File: src/rtl/q_sys_dig_error_monitor_if.sv
// -----------------------------------------------------------------------------
// q_sys_dig_error_monitor_if
// Avalon-MM slave bus bundle for the digit-error monitor.
//   address    : register word address (3 bits)
//   chipselect : slave select
//   write_n    : write strobe, active low
//   writedata  : write data (32 bits)
//   readdata   : registered read data (32 bits), driven by the slave
// -----------------------------------------------------------------------------
interface q_sys_dig_error_monitor_if;
    logic [2:0]  address;
    logic        chipselect;
    logic        write_n;
    logic [31:0] writedata;
    logic [31:0] readdata;

    modport master (
        output address, chipselect, write_n, writedata,
        input  readdata
    );

    modport slave (
        input  address, chipselect, write_n, writedata,
        output readdata
    );
endinterface

File: src/rtl/q_sys_dig_error_monitor.sv
// -----------------------------------------------------------------------------
// q_sys_dig_error_monitor
// Turns the raw digit-error vector of the error-correcting datapath into
// host-visible events: synchronized live view, sticky rising-edge bits (W1C),
// a saturating event counter, first-event digit index and a maskable irq.
//
// Ports:
//   clk      : system clock
//   reset_n  : asynchronous active-low reset
//   bus      : Avalon-MM slave (address, chipselect, write_n, writedata,
//              readdata with 1-cycle read latency)
//   in_port  : raw digit-error vector, asynchronous to clk
//   irq      : level interrupt, |(EDGE & MASK), registered
//
// Register map: 0 LIVE, 1 EDGE (W1C), 2 MASK, 3 COUNT (write clears),
//               4 FIRST (write re-arms; bit31 valid, [4:0] index), 5 CTRL
//               (bit0 enable), 6/7 read as zero.
// -----------------------------------------------------------------------------
module q_sys_dig_error_monitor #(
    parameter int WIDTH = 20,
    parameter int CNT_W = 16
) (
    input  logic                            clk,
    input  logic                            reset_n,
    q_sys_dig_error_monitor_if.slave        bus,
    input  logic [WIDTH-1:0]                in_port,
    output logic                            irq
);

    typedef enum logic {
        ARMED    = 1'b0,
        CAPTURED = 1'b1
    } first_state_t;

    localparam logic [CNT_W-1:0] CNT_MAX = '1;

    logic [WIDTH-1:0] s1, s2, s3;
    logic [WIDTH-1:0] rise;
    logic [WIDTH-1:0] edge_q, edge_clr;
    logic [WIDTH-1:0] mask_q;
    logic             enable_q;
    logic [CNT_W-1:0] count_q, count_d;
    first_state_t     state_q, state_d;
    logic [4:0]       index_q, index_d, low_idx;
    logic [31:0]      rd_mux;

    logic wr;
    logic wr_edge, wr_mask, wr_count, wr_first, wr_ctrl;

    assign wr       = bus.chipselect & ~bus.write_n;
    assign wr_edge  = wr && (bus.address == 3'd1);
    assign wr_mask  = wr && (bus.address == 3'd2);
    assign wr_count = wr && (bus.address == 3'd3);
    assign wr_first = wr && (bus.address == 3'd4);
    assign wr_ctrl  = wr && (bus.address == 3'd5);

    // Edge detect on the synchronized copy; disable gates events only,
    // LIVE keeps tracking.
    assign rise     = s2 & ~s3 & {WIDTH{enable_q}};
    assign edge_clr = wr_edge ? bus.writedata[WIDTH-1:0] : '0;

    // Lowest set bit of rise wins: scan from the top so lower bits overwrite.
    always_comb begin
        // NOTE: every always_comb output gets a default first, so no path
        // leaves it unassigned and no latch is inferred.
        low_idx = '0;
        for (int i = WIDTH - 1; i >= 0; i--) begin
            if (rise[i]) low_idx = 5'(i);
        end
    end

    // Counter: a clear and an event in the same cycle leaves exactly one count.
    always_comb begin
        count_d = wr_count ? '0 : count_q;
        if (|rise && (count_d != CNT_MAX)) count_d = count_d + CNT_W'(1);
    end

    // FIRST capture FSM: re-arm is applied before the capture test so a
    // re-arm coinciding with an event captures the new index.
    always_comb begin
        state_d = state_q;
        index_d = index_q;
        if (wr_first) state_d = ARMED;
        if ((state_d == ARMED) && |rise) begin
            state_d = CAPTURED;
            index_d = low_idx;
        end
    end

    always_comb begin
        rd_mux = '0;
        case (bus.address)
            3'd0:    rd_mux = 32'(s2);
            3'd1:    rd_mux = 32'(edge_q);
            3'd2:    rd_mux = 32'(mask_q);
            3'd3:    rd_mux = 32'(count_q);
            3'd4:    rd_mux = {(state_q == CAPTURED), 26'b0, index_q};
            3'd5:    rd_mux = {31'b0, enable_q};
            default: rd_mux = '0;
        endcase
    end

    always_ff @(posedge clk or negedge reset_n) begin
        if (!reset_n) begin
            s1           <= '0;
            s2           <= '0;
            s3           <= '0;
            edge_q       <= '0;
            mask_q       <= '0;
            enable_q     <= 1'b1;
            count_q      <= '0;
            state_q      <= ARMED;
            index_q      <= '0;
            irq          <= 1'b0;
            bus.readdata <= '0;
        end else begin
            // NOTE: non-blocking assignments make every flop sample the
            // pre-edge values, so the s1->s2->s3 chain shifts by one stage.
            s1           <= in_port;
            s2           <= s1;
            s3           <= s2;
            // Set beats clear when both hit the same bit in one cycle.
            edge_q       <= (edge_q & ~edge_clr) | rise;
            if (wr_mask) mask_q   <= bus.writedata[WIDTH-1:0];
            if (wr_ctrl) enable_q <= bus.writedata[0];
            count_q      <= count_d;
            state_q      <= state_d;
            index_q      <= index_d;
            irq          <= |(edge_q & mask_q);
            bus.readdata <= rd_mux;
        end
    end

endmodule

File: src/flat_wrapper.sv
// flat-port wrapper written by rule: the top's interface ports become plain ports
module q_sys_dig_error_monitor_flat 
#(
    parameter int WIDTH = 20,
    parameter int CNT_W = 16
)
  (clk, reset_n, in_port, irq, bus_address, bus_chipselect, bus_write_n, bus_writedata, bus_readdata);
  q_sys_dig_error_monitor_if bus_i ();
  input  logic clk;
  input  logic reset_n;
  input  logic [WIDTH-1:0] in_port;
  output logic irq;
  input wire logic [$bits(bus_i.address)-1:0] bus_address;
  input wire logic [$bits(bus_i.chipselect)-1:0] bus_chipselect;
  input wire logic [$bits(bus_i.write_n)-1:0] bus_write_n;
  input wire logic [$bits(bus_i.writedata)-1:0] bus_writedata;
  output wire logic [$bits(bus_i.readdata)-1:0] bus_readdata;
  assign bus_i.address = bus_address;
  assign bus_i.chipselect = bus_chipselect;
  assign bus_i.write_n = bus_write_n;
  assign bus_i.writedata = bus_writedata;
  assign bus_readdata = bus_i.readdata;
  q_sys_dig_error_monitor #(.WIDTH(WIDTH), .CNT_W(CNT_W)) u_core (.clk(clk), .reset_n(reset_n), .bus(bus_i), .in_port(in_port), .irq(irq));
endmodule
File: config.mk
export PLATFORM = asap7
export DESIGN_NAME = q_sys_dig_error_monitor_flat
export DESIGN_NICKNAME = d
export VERILOG_FILES = /design/src/rtl/q_sys_dig_error_monitor_if.sv /design/src/rtl/q_sys_dig_error_monitor.sv /design/src/flat_wrapper.sv
export SDC_FILE = /design/constraint.sdc
export NUM_CORES = 1
export LEC_CHECK = 0
export BUFFER_PORTS_ARGS = -buffer_cell BUFx2_ASAP7_75t_R
export CORE_MARGIN = 1
export CORE_UTILIZATION = 48
export CORNER = TC
export CTS_CLUSTER_DIAMETER = 15
export DETAILED_ROUTE_END_ITERATION = 7
export PLACE_DENSITY = 0.7
export SLEW_MARGIN = 20
export SYNTH_ARGS = -nofsm -noshare
export SYNTH_HDL_FRONTEND = slang
export SYNTH_SLANG_ARGS = --single-unit
File: constraint.sdc
# times in ps, capacitances in fF
create_clock -name clk -period 750 [get_ports clk]
set_input_delay 112.5 -clock clk [delete_from_list [all_inputs] [get_ports clk]]
set_output_delay 112.5 -clock clk [all_outputs]
set_load 3 [all_outputs]
# Word level (Yosys, flattened, before mapping)
# Index checks and enable logic that the tools add are counted.
[op_classes]
n_eq_ne = 6
n_reduce_logical = 10
n_shift = 0
bitwise = 10
n_mux = 26
addsub = 1
n_mul = 0
order_cmp = 0
div = 0
[op_table]
columns = ["op", "n"]
rows = [
  ["$pmux 32 s6", 1],
  ["$mux 5", 20],
  ["$and 20x20->20", 4],
  ["$not 20->20", 2],
  ["$reduce_or 20->1", 2],
  ["$mux 16", 2],
  ["$mux 20", 1],
  ["$or 20x20->20", 1],
  ["$add 16x1->16 const B", 1],
  ["$ne 16x16->1 const B", 1],
  ["$logic_and 1x1->1", 7],
  ["$eq 3x2->1 const B", 2],
  ["$eq 3x3->1 const B", 2],
  ["$eq 3x1->1 const B", 1],
  ["$logic_not 3->1", 1],
  ["$mux 1", 2],
  ["$not 1->1", 2],
  ["$and 1x1->1", 1],
]
[totals]
rom_bits = 0
regBits = 156
wordCells = 64
memories = 0
ram_bits = 0
latch_bits = 0
input_bits = 59

# Depth between registers and ports, before layout
# Gate-level depths: netlist of the first run.
[depth]
ltp_word = 23
ltp_mapped = 8
ltp_nobuf = 7

# Worst setup path before layout of the first run
# Ideal clock, no wire load.
[synth_path]
path_kind = "input port to flip-flop"
startpoint = "in bus_address[2]"
endpoint = "reg u_core.count_q[12]"
arrival_ps = 321.9
n_path_buf = 1
path_stages = 8
path_slack_ps = 402.9
cell_sequence = "INVx2 > AND5x2 > OR3x1 > NOR2x1 > AO21x1 > BUFx3 > OR5x1 > XNOR2x1"
[synth_via]
elab_chain_cells = 6
elab_cells_between_ends = 7
classes_between = "add/sub (1); eq/ne (2); mux (2); reduce/logical (2)"
[synth_rtl]
columns = ["item", "line", "rtl"]
rows = [
  ["start: declaration", "flat_wrapper.sv:13", "input wire logic [$bits(bus_i.address)-1:0] bus_address;"],
  ["$eq 3x2->1 (*)", "q_sys_dig_error_monitor.sv:53", "assign wr_count = wr && (bus.address == 3'd3);"],
  ["$logic_and 1x1->1 (*)", "q_sys_dig_error_monitor.sv:53", ""],
  ["$mux 16 (*)", "q_sys_dig_error_monitor.sv:74", "count_d = wr_count ? '0 : count_q;"],
  ["parallel branches: the longest is 2 deep, another holds $add 16x1->16", "n/a", ""],
  ["$mux 16 (*)", "q_sys_dig_error_monitor.sv:75", "if (|rise && (count_d != CNT_MAX)) count_d = count_d + CNT_W'(1);"],
  ["via u_core.count_d[12]", "q_sys_dig_error_monitor.sv:42", "logic [CNT_W-1:0] count_q, count_d;"],
  ["end signal: assignment", "q_sys_dig_error_monitor.sv:126", "count_q <= count_d;"],
  ["end: declaration", "q_sys_dig_error_monitor.sv:42", ""],
]
# Mark *: on every way through the listed nets, which the timed path passes.
# A chain may end at the register's enable or synchronous reset.

# Worst setup path after layout of the first run
[layout_path]
startpoint = "in bus_address[2]"
endpoint = "reg u_core.count_q[14]"
# Same word-level chain as after synthesis.

==> out/qor.tcl, run 1 <==
set qor(crit_fanout) 15
set qor(fin_setup_tns_ps) 0
set qor(detailed_place_hpwl_mm) 1.463
set qor(floorplan.rows) 51
set qor(drc) 0
set qor(criticalPathCategory) {input pin to register}
set qor(synth_cell_types) 42
set qor(grt_first_pass_wirelength_mm) 3.050
set qor(num-fill-cells) 995
set qor(final_min_period_over_clock_period_pct) 50.79
set qor(timing.max_slew.rel_slack_pct) 47.06
set qor(pre_cts_slack_ps) 295.7
set qor(worst_ep_arrival_time_ps) 441
set qor(postCtsSetupRepairBufs) 0
set qor(port-buffer-count) 68
set qor(vias) 6328
set qor(wl_per_cell_um) 2.143
set qor(floorplan.die.width_um) 16.09
set qor(tritoncts_num_sinks) 145
set qor(worst_setup_path_start_kind) {input pin}
set qor(design_area_sq_um) 113.7
set qor(drt-initial-drc-count) 146
set qor(yosysWarningCount) 1
set qor(clk_transition_reported_paths_ps) 17
set qor(postSynth.asyncResetShare_pct) 100.0
set qor(io_pins) 92
set qor(top_layer_used) {M5}
set qor(m3WireLength_um) 979
set qor(place_congestion) 0.5928
set qor(cp-end-kind) {register}
set qor(max_cap_viols) 0
set qor(rsz_0062_raised_after_global_routing) {no}
set qor(postCtsResizedCells) 0
set qor(worstPathRequired_ps) 810
set qor(globalRoute.totalOverflow) 0
set qor(grt_use_total_pct) 9.367
set qor(cts_buffer_depth) 2
set qor(die_area_sq_um) 259.0
set qor(leakagePower_nw) 69.77
set qor(mappedNetlistArea_sq_um) 95.34
set qor(ir_drop_uv) 1800
set qor(drive_above_1_share_pct) 20.58
set qor(final.hold.worst_slack_ps) 26.74
set qor(die_height_um) 16.09
set qor(detailroute.wirelength.m4_um) 237
set qor(hold_viol_final) 0
set qor(initial_core_util_pct) 49.31
set qor(syn_area_per_cell_sq_um) 0.1605
set qor(count_of_final_setup_violators) 0
set qor(rr_worst_depth) 7
set qor(router_iterations_before_antenna_repair) 4
set qor(power_density_nw_per_um2) 5450
set qor(routed_wirelength_mm) 1.978
set qor(synth_cells) 594
set qor(outcome) {completed}
set qor(finalNetCount) 867
set qor(wire_length_on_m2_um) 693
set qor(place_area_sq_um) 107.9
set qor(clk-insertion-delay-late_ps) 85
set qor(core_area_sq_um) 193.3
set qor(top_reg_cell_synth) {DFFASRHQNx1}
set qor(period_minus_ws_final_ps) 381.0
set qor(grt_start_max_net_pins) 95
set qor(cts_hold_repair.buffers) 0
set qor(num_antenna_cells) 0
set qor(timing_max_transition_violations_final) 0
set qor(first_global_vias) 5759
set qor(worst_clock_skew_ps) 5.647
set qor(utilization_pct) 58.81
set qor(layout_setup_ws_ps) 369.0
set qor(post_drt_via_cell_ratio) 6.856
set qor(timing.fmax_mhz) 2625
set qor(synth-seq-cells) 145
set qor(synth.yosys.seq_area_share_pct) 57.65
set qor(synthToLayoutAreaGrowth_pct) 19.25
set qor(cts_inserted_buffers) 17
set qor(antenna_violating_nets_post_route) 0
set qor(min-delay-path-class) {input pin to async pin}
set qor(tightest_slew_ps) 169.4
set qor(ctsHtreeMaxLevel) 4
set qor(clock_tree_from_tritoncts) {done}
set qor(clock-root-buffer) {BUFx4}
[kinds of logic after synthesis]
kind of cell,synth area share (%)
compound gates,18.64
simple gates,14.90
xor+xnor,1.606
flops,57.65
other cells,0.09176
buf+inv,7.111
[cell usage in the layout, fill, tap and decap left out, drive strengths merged, types with 3 or more instances in the layout]
master / netlist / layout
OAI21: 19 / 19
AOI22: 4 / 4
OAI22: 24 / 24
AO21: 55 / 55
AO221: 11 / 11
OR5: 4 / 4
TIELO: 1 / 11
TIEHI: 1 / 145
NOR2: 33 / 33
OA22: 3 / 3
BUF: 31 / 93
DFFASRHQN: 145 / 145
OR4: 10 / 10
INV: 101 / 112
AND2: 11 / 11
AO32: 3 / 3
NAND2: 47 / 47
AND3: 13 / 13
OA21: 13 / 13
OR3: 21 / 21
AOI21: 4 / 4
OA222: 4 / 4
OR2: 9 / 9
XNOR2: 8 / 8
OA211: 7 / 7
AND4: 4 / 4
[critical path: stages]
cell     delay (ps)
BUFx2            30
INVx2            33
AND5x2           74
OR3x1            33
NOR2x1           15
AO211x2          42
OR4x2            56
XNOR2x2          32
[report_power, final]
group / switching, W / internal, W / total [W]
Sequential: 0.0000393 / 0.000233 / 0.000273
Combinational: 0.0000731 / 0.0000650 / 0.000138
Clock: 0.0000930 / 0.000116 / 0.000209
[sequential cells by signal, summed over array words and instances (netlist names)]
signal and flops:
u_core.edge_q 20, u_core.irq 1, u_core.mask_q 20, u_core.bus.readdata 21
u_core.enable_q 1, u_core.s2 20, u_core.count_q 16, u_core.state_q 1
u_core.index_q 5, u_core.s1 20, u_core.s3 20
[per-stage QoR]
| stage | std cells | total power (W) |
|---|---|---|
| floorplan | 748 | 0.0003823 |
| global placement | 889 | 0.0004086 |
| detailed placement | 889 | 0.0004115 |
| CTS | 921 | 0.0006184 |
| global route | 923 | 0.0006365 |
| finish | 923 | 0.0006197 |
[cell type report]
type	instances	area [sq um]	share of cell area, %
clock buffers	21	3.995	3.514
clock inverters	11	0.9623	0.8464
inverters	101	4.432	3.898
multi-input cells	315	33.50	29.47
flip-flops and latches	145	54.97	48.35
well taps	102	2.974	2.616
tie cells	156	6.823	6.002
repair buffers	72	6.036	5.309
[per-layer routing]
metal | vias to the layer above | GRT usage [%]
M1 | 2236 | -
M2 | 3519 | 21.85
M3 | 499 | 18.67
M4 | 74 | 2.831
M5 | 0 | 2.704
M6 | 0 | 0
M7 | - | 0
[cell usage after synthesis (2+ instances only)]
cell type,number,area (sq um)
INVx1,100,4.374
AND4x1,2,0.2041
OAI22x1,24,3.499
OA21x2,13,1.327
AND3x1,11,0.9623
OA222x2,4,0.6998
AND2x2,11,0.9623
BUFx2,29,2.114
OAI21x1,19,2.216
DFFASRHQNx1,145,54.97
OA22x2,3,0.4374
NAND2x1,47,4.112
AOI21x1,4,0.4666
OR3x2,3,0.3062
AO32x1,3,0.3499
OR2x2,9,0.7873
AO221x1,11,1.604
XNOR2x1,5,0.8748
AO21x1,55,4.811
OR3x1,18,1.575
AND3x2,2,0.2041
OR5x1,4,0.4666
OR4x1,8,0.8165
NOR2x1,33,2.887
AND4x2,2,0.2333
AOI22x1,4,0.5832
OR4x2,2,0.2333
XNOR2x2,3,0.4811
OA211x2,7,0.8165
[path summary, 6_finish.rpt]
check / start / endpoint / slack (ps)
setup reg to reg: u_core.count_q[2]$_DFF_PN0_ / u_core.count_q[12]$_DFF_PN0_ / 374
setup / recovery: bus_address[2] / u_core.count_q[14]$_DFF_PN0_ / 369
max in group asynchronous: reset_n / u_core.count_q[3]$_DFF_PN0_ / 511
min in group clk: in_port[18] / u_core.s1[18]$_DFF_PN0_ / 28
hold / removal: reset_n / u_core.bus.readdata[3]$_DFF_PN0_ / 27
hold reg to reg: u_core.s1[0]$_DFF_PN0_ / u_core.s2[0]$_DFF_PN0_ / 41
(Power assumes the default switching activity.)
==> inputs of run 2 (changes only) <==
- clock period: 750 -> 380 ps (I/O delays scaled with it)
==> run 2 against run 1 <==
Final area increased by 5.1%. Sequential power is 91% higher. Via count rose by 5.2%. Routed wire length increased by 1.4%. Combinational power grew 130%. Clock-buffer cell count fell by 2. Setup slack worse by 330 ps. Sequential share of layout area is 2.3 points lower. Critical endpoint is now u_core.count_q[5]$_DFF_PN0_. Largest cell class unchanged.
==> out/qor.tcl, run 2 (same netlist as run 1, synthesis figures left out) <==
set qor(vias) 6655 ;# was 6328
set qor(final_min_period_over_clock_period_pct) 90.16
set qor(tritoncts_num_sinks) 145 ;# unchanged
set qor(clock-root-buffer) {BUFx4} ;# unchanged
set qor(reg2reg_setup_slack_ps) 37 ;# was 374 ps
set qor(worst_ep_arrival_time_ps) 406 ;# was 441 ps
set qor(layout.cells.most_common_list) {145 x DFFASRHQNx1, 145 x TIEHIx1, 133 x BUFx2} ;# was 145 x DFFASRHQNx1, 145 x TIEHIx1, 100 x INVx1
set qor(worstPathRequired_ps) 444 ;# was 810 ps
set qor(antenna_violating_nets_post_route) 0 ;# unchanged
set qor(port-buffer-count) 68 ;# unchanged
set qor(timing_max_transition_violations_final) 0 ;# unchanged
set qor(initial_core_util_pct) 49.31 ;# unchanged
set qor(fin_setup_tns_ps) 0 ;# unchanged
set qor(clock_tree_from_tritoncts) {done} ;# unchanged
set qor(routed_wirelength_mm) 2.005 ;# was 1.978 mm
set qor(drt-initial-drc-count) 139 ;# was 146
set qor(cts_buffer_depth) 2 ;# unchanged
set qor(detailroute.wirelength.m4_um) 238 ;# was 237 um
set qor(tightest_slew_ps) 117.4 ;# was 169.4 ps
set qor(grt_use_total_pct) 9.645 ;# was 9.367%
set qor(num-fill-cells) 1008 ;# was 995
set qor(count_of_final_setup_violators) 0 ;# unchanged
set qor(cts_inserted_buffers) 17 ;# unchanged
set qor(holdPathEnd) {u_core.s1[15]$_DFF_PN0_}
set qor(die_height_um) 16.09 ;# unchanged
set qor(grt_first_pass_wirelength_mm) 3.168 ;# was 3.050 mm
set qor(power_density_nw_per_um2) 10370 ;# was 5450 nW/um^2
set qor(floorplan.rows) 51 ;# unchanged
set qor(detailed_place_hpwl_mm) 1.497 ;# was 1.463 mm
set qor(core_area_sq_um) 193.3 ;# unchanged
set qor(first_global_vias) 6168 ;# was 5759
set qor(die_area_sq_um) 259.0 ;# unchanged
set qor(min-delay-path-class) {input pin to register} ;# was input pin to async pin
set qor(rsz_0062_raised_after_global_routing) {no} ;# unchanged
set qor(clk-insertion-delay-late_ps) 86 ;# was 85 ps
set qor(ir_drop_uv) 3734 ;# was 1800 uV
set qor(clk_transition_reported_paths_ps) 18 ;# was 17 ps
set qor(max_cap_viols) 0 ;# unchanged
set qor(place_congestion) 0.6055 ;# was 0.5928
set qor(synthToLayoutAreaGrowth_pct) 25.28 ;# was 19.25%
set qor(timing.hold.worst_path_depth) 3
set qor(timing.max_slew.rel_slack_pct) 63.32 ;# was 47.06%
set qor(worst_r2r_startpoint) {u_core.count_q[2]$_DFF_PN0_} ;# unchanged
set qor(drive_above_1_share_pct) 27.72 ;# was 20.58%
set qor(holdCritStartpoint) {in_port[15]}
set qor(criticalPathCategory) {register to register} ;# was input pin to register
set qor(total_power_w) 0.001239 ;# was 0.0006197 W
set qor(rr_worst_depth) 7 ;# unchanged
set qor(finalNetCount) 948 ;# was 867
set qor(largest_register) {u_core.bus.readdata} ;# unchanged
set qor(final.hold.worst_slack_ps) 5.124 ;# was 26.74 ps
set qor(wl_per_cell_um) 1.997 ;# was 2.143 um
set qor(ctsHtreeMaxLevel) 4 ;# unchanged
set qor(outcome) {completed} ;# unchanged
set qor(globalRoute.totalOverflow) 0 ;# unchanged
set qor(io_pins) 92 ;# unchanged
set qor(router_iterations_before_antenna_repair) 4 ;# unchanged
set qor(worst_clock_skew_ps) 6.640 ;# was 5.647 ps
set qor(utilization_pct) 61.78 ;# was 58.81%
set qor(rr_endpoint) {u_core.count_q[5]$_DFF_PN0_} ;# was u_core.count_q[12]$_DFF_PN0_
set qor(max_ffs_per_register) 21 ;# unchanged
set qor(num_antenna_cells) 0 ;# unchanged
set qor(leakagePower_nw) 75.38 ;# was 69.77 nW
set qor(timing.fmax_mhz) 2919
set qor(floorplan.die.width_um) 16.09 ;# unchanged
set qor(drc) 0 ;# unchanged
set qor(worst_setup_path_start_kind) {register} ;# was input pin
set qor(period_minus_ws_final_ps) 342.6
set qor(m3WireLength_mm) 1.014 ;# was 979 um
set qor(hold_viol_final) 0 ;# unchanged
set qor(grt_start_max_net_pins) 71 ;# was 95
set qor(crit_fanout) 11 ;# was 15
set qor(postCtsSetupRepairBufs) 0 ;# unchanged
set qor(cp-end-kind) {register} ;# unchanged
set qor(wire_length_on_m2_um) 689 ;# was 693 um
set qor(post_drt_via_cell_ratio) 6.628 ;# was 6.856
[run 2: cell types whose count changed in the layout (fill, tap and decap cells not counted), sizes merged]
cell,before,now
CKINVDC,0,1
INV,112,113
BUF,93,172
[run 2: metal layers]
| layer | track usage (%) | share of wire (%) | up-vias |
|---|---|---|---|
| M1 | - | - | 2398 |
| M2 | 22.54 | 34 | 3680 |
| M3 | 19.61 | 51 | 506 |
| M4 | 2.575 | 12 | 71 |
| M5 | 2.548 | 3.1 | 0 |
| M6 | 0 | 0 | 0 |
| M7 | 0 | 0 | - |
[run 2: worst max-delay path by stage]
stage / from / endpoint / slack, ps / cells after the start
floorplan: u_core.count_q[2]$_DFF_PN0_ / u_core.count_q[12]$_DFF_PN0_ / 38 / 8
global placement: bus_write_n / u_core.count_q[14]$_DFF_PN0_ / 36 / 8
detailed placement: bus_write_n / u_core.count_q[14]$_DFF_PN0_ / 34 / 8
CTS: u_core.count_q[2]$_DFF_PN0_ / u_core.count_q[5]$_DFF_PN0_ / 36 / 7
global route: u_core.count_q[2]$_DFF_PN0_ / u_core.count_q[5]$_DFF_PN0_ / 27 / 7
finish: u_core.count_q[2]$_DFF_PN0_ / u_core.count_q[5]$_DFF_PN0_ / 37 / 7
[run 2: critical path, stage by stage, from the launching register on]
cell and delay (ps):
DFFASRHQNx1 61, OR5x1 63, OR4x1 45, OR3x1 32
NOR2x1 16, AO211x2 43, OR3x2 31, AND3x2 29
[run 2: where the power goes]
group / internal, W / switching (W)
Sequential: 0.000460 / 0.0000618
Combinational: 0.000149 / 0.000164
Clock: 0.000209 / 0.000195
Total: 0.000818 / 0.000421
[run 2: cell type report]
cell class	instances	area (sq um)	share of cell area, %
multi-input combinational	315	33.50	28.05
tie	156	6.823	5.713
inverter	101	4.432	3.711
sequential	145	54.97	46.02
timing repair buffer	153	11.72	9.814
tap	102	2.974	2.490
clock buffer	19	3.514	2.942
clock inverter	13	1.502	1.257
[run 2: timing repair]
action / 4_1_cts / 5_1_grt
resized for setup: 0 / 0
setup endpoints to repair: 0 / 0
hold endpoints to repair: 83 / 7
hold buffers: 61 / 3
[run 2: metrics by stage]
stage / worst slack (ps) / instance area, sq um / cells
after global placement: 35.81 / 109.8 / 908
after CTS: 35.87 / 119.2 / 1001
final: 37.38 / 119.4 / 1004
after global routing: 26.79 / 119.4 / 1004
after detailed placement: 34.17 / 109.8 / 908
after floorplan: 38.09 / 102.1 / 748
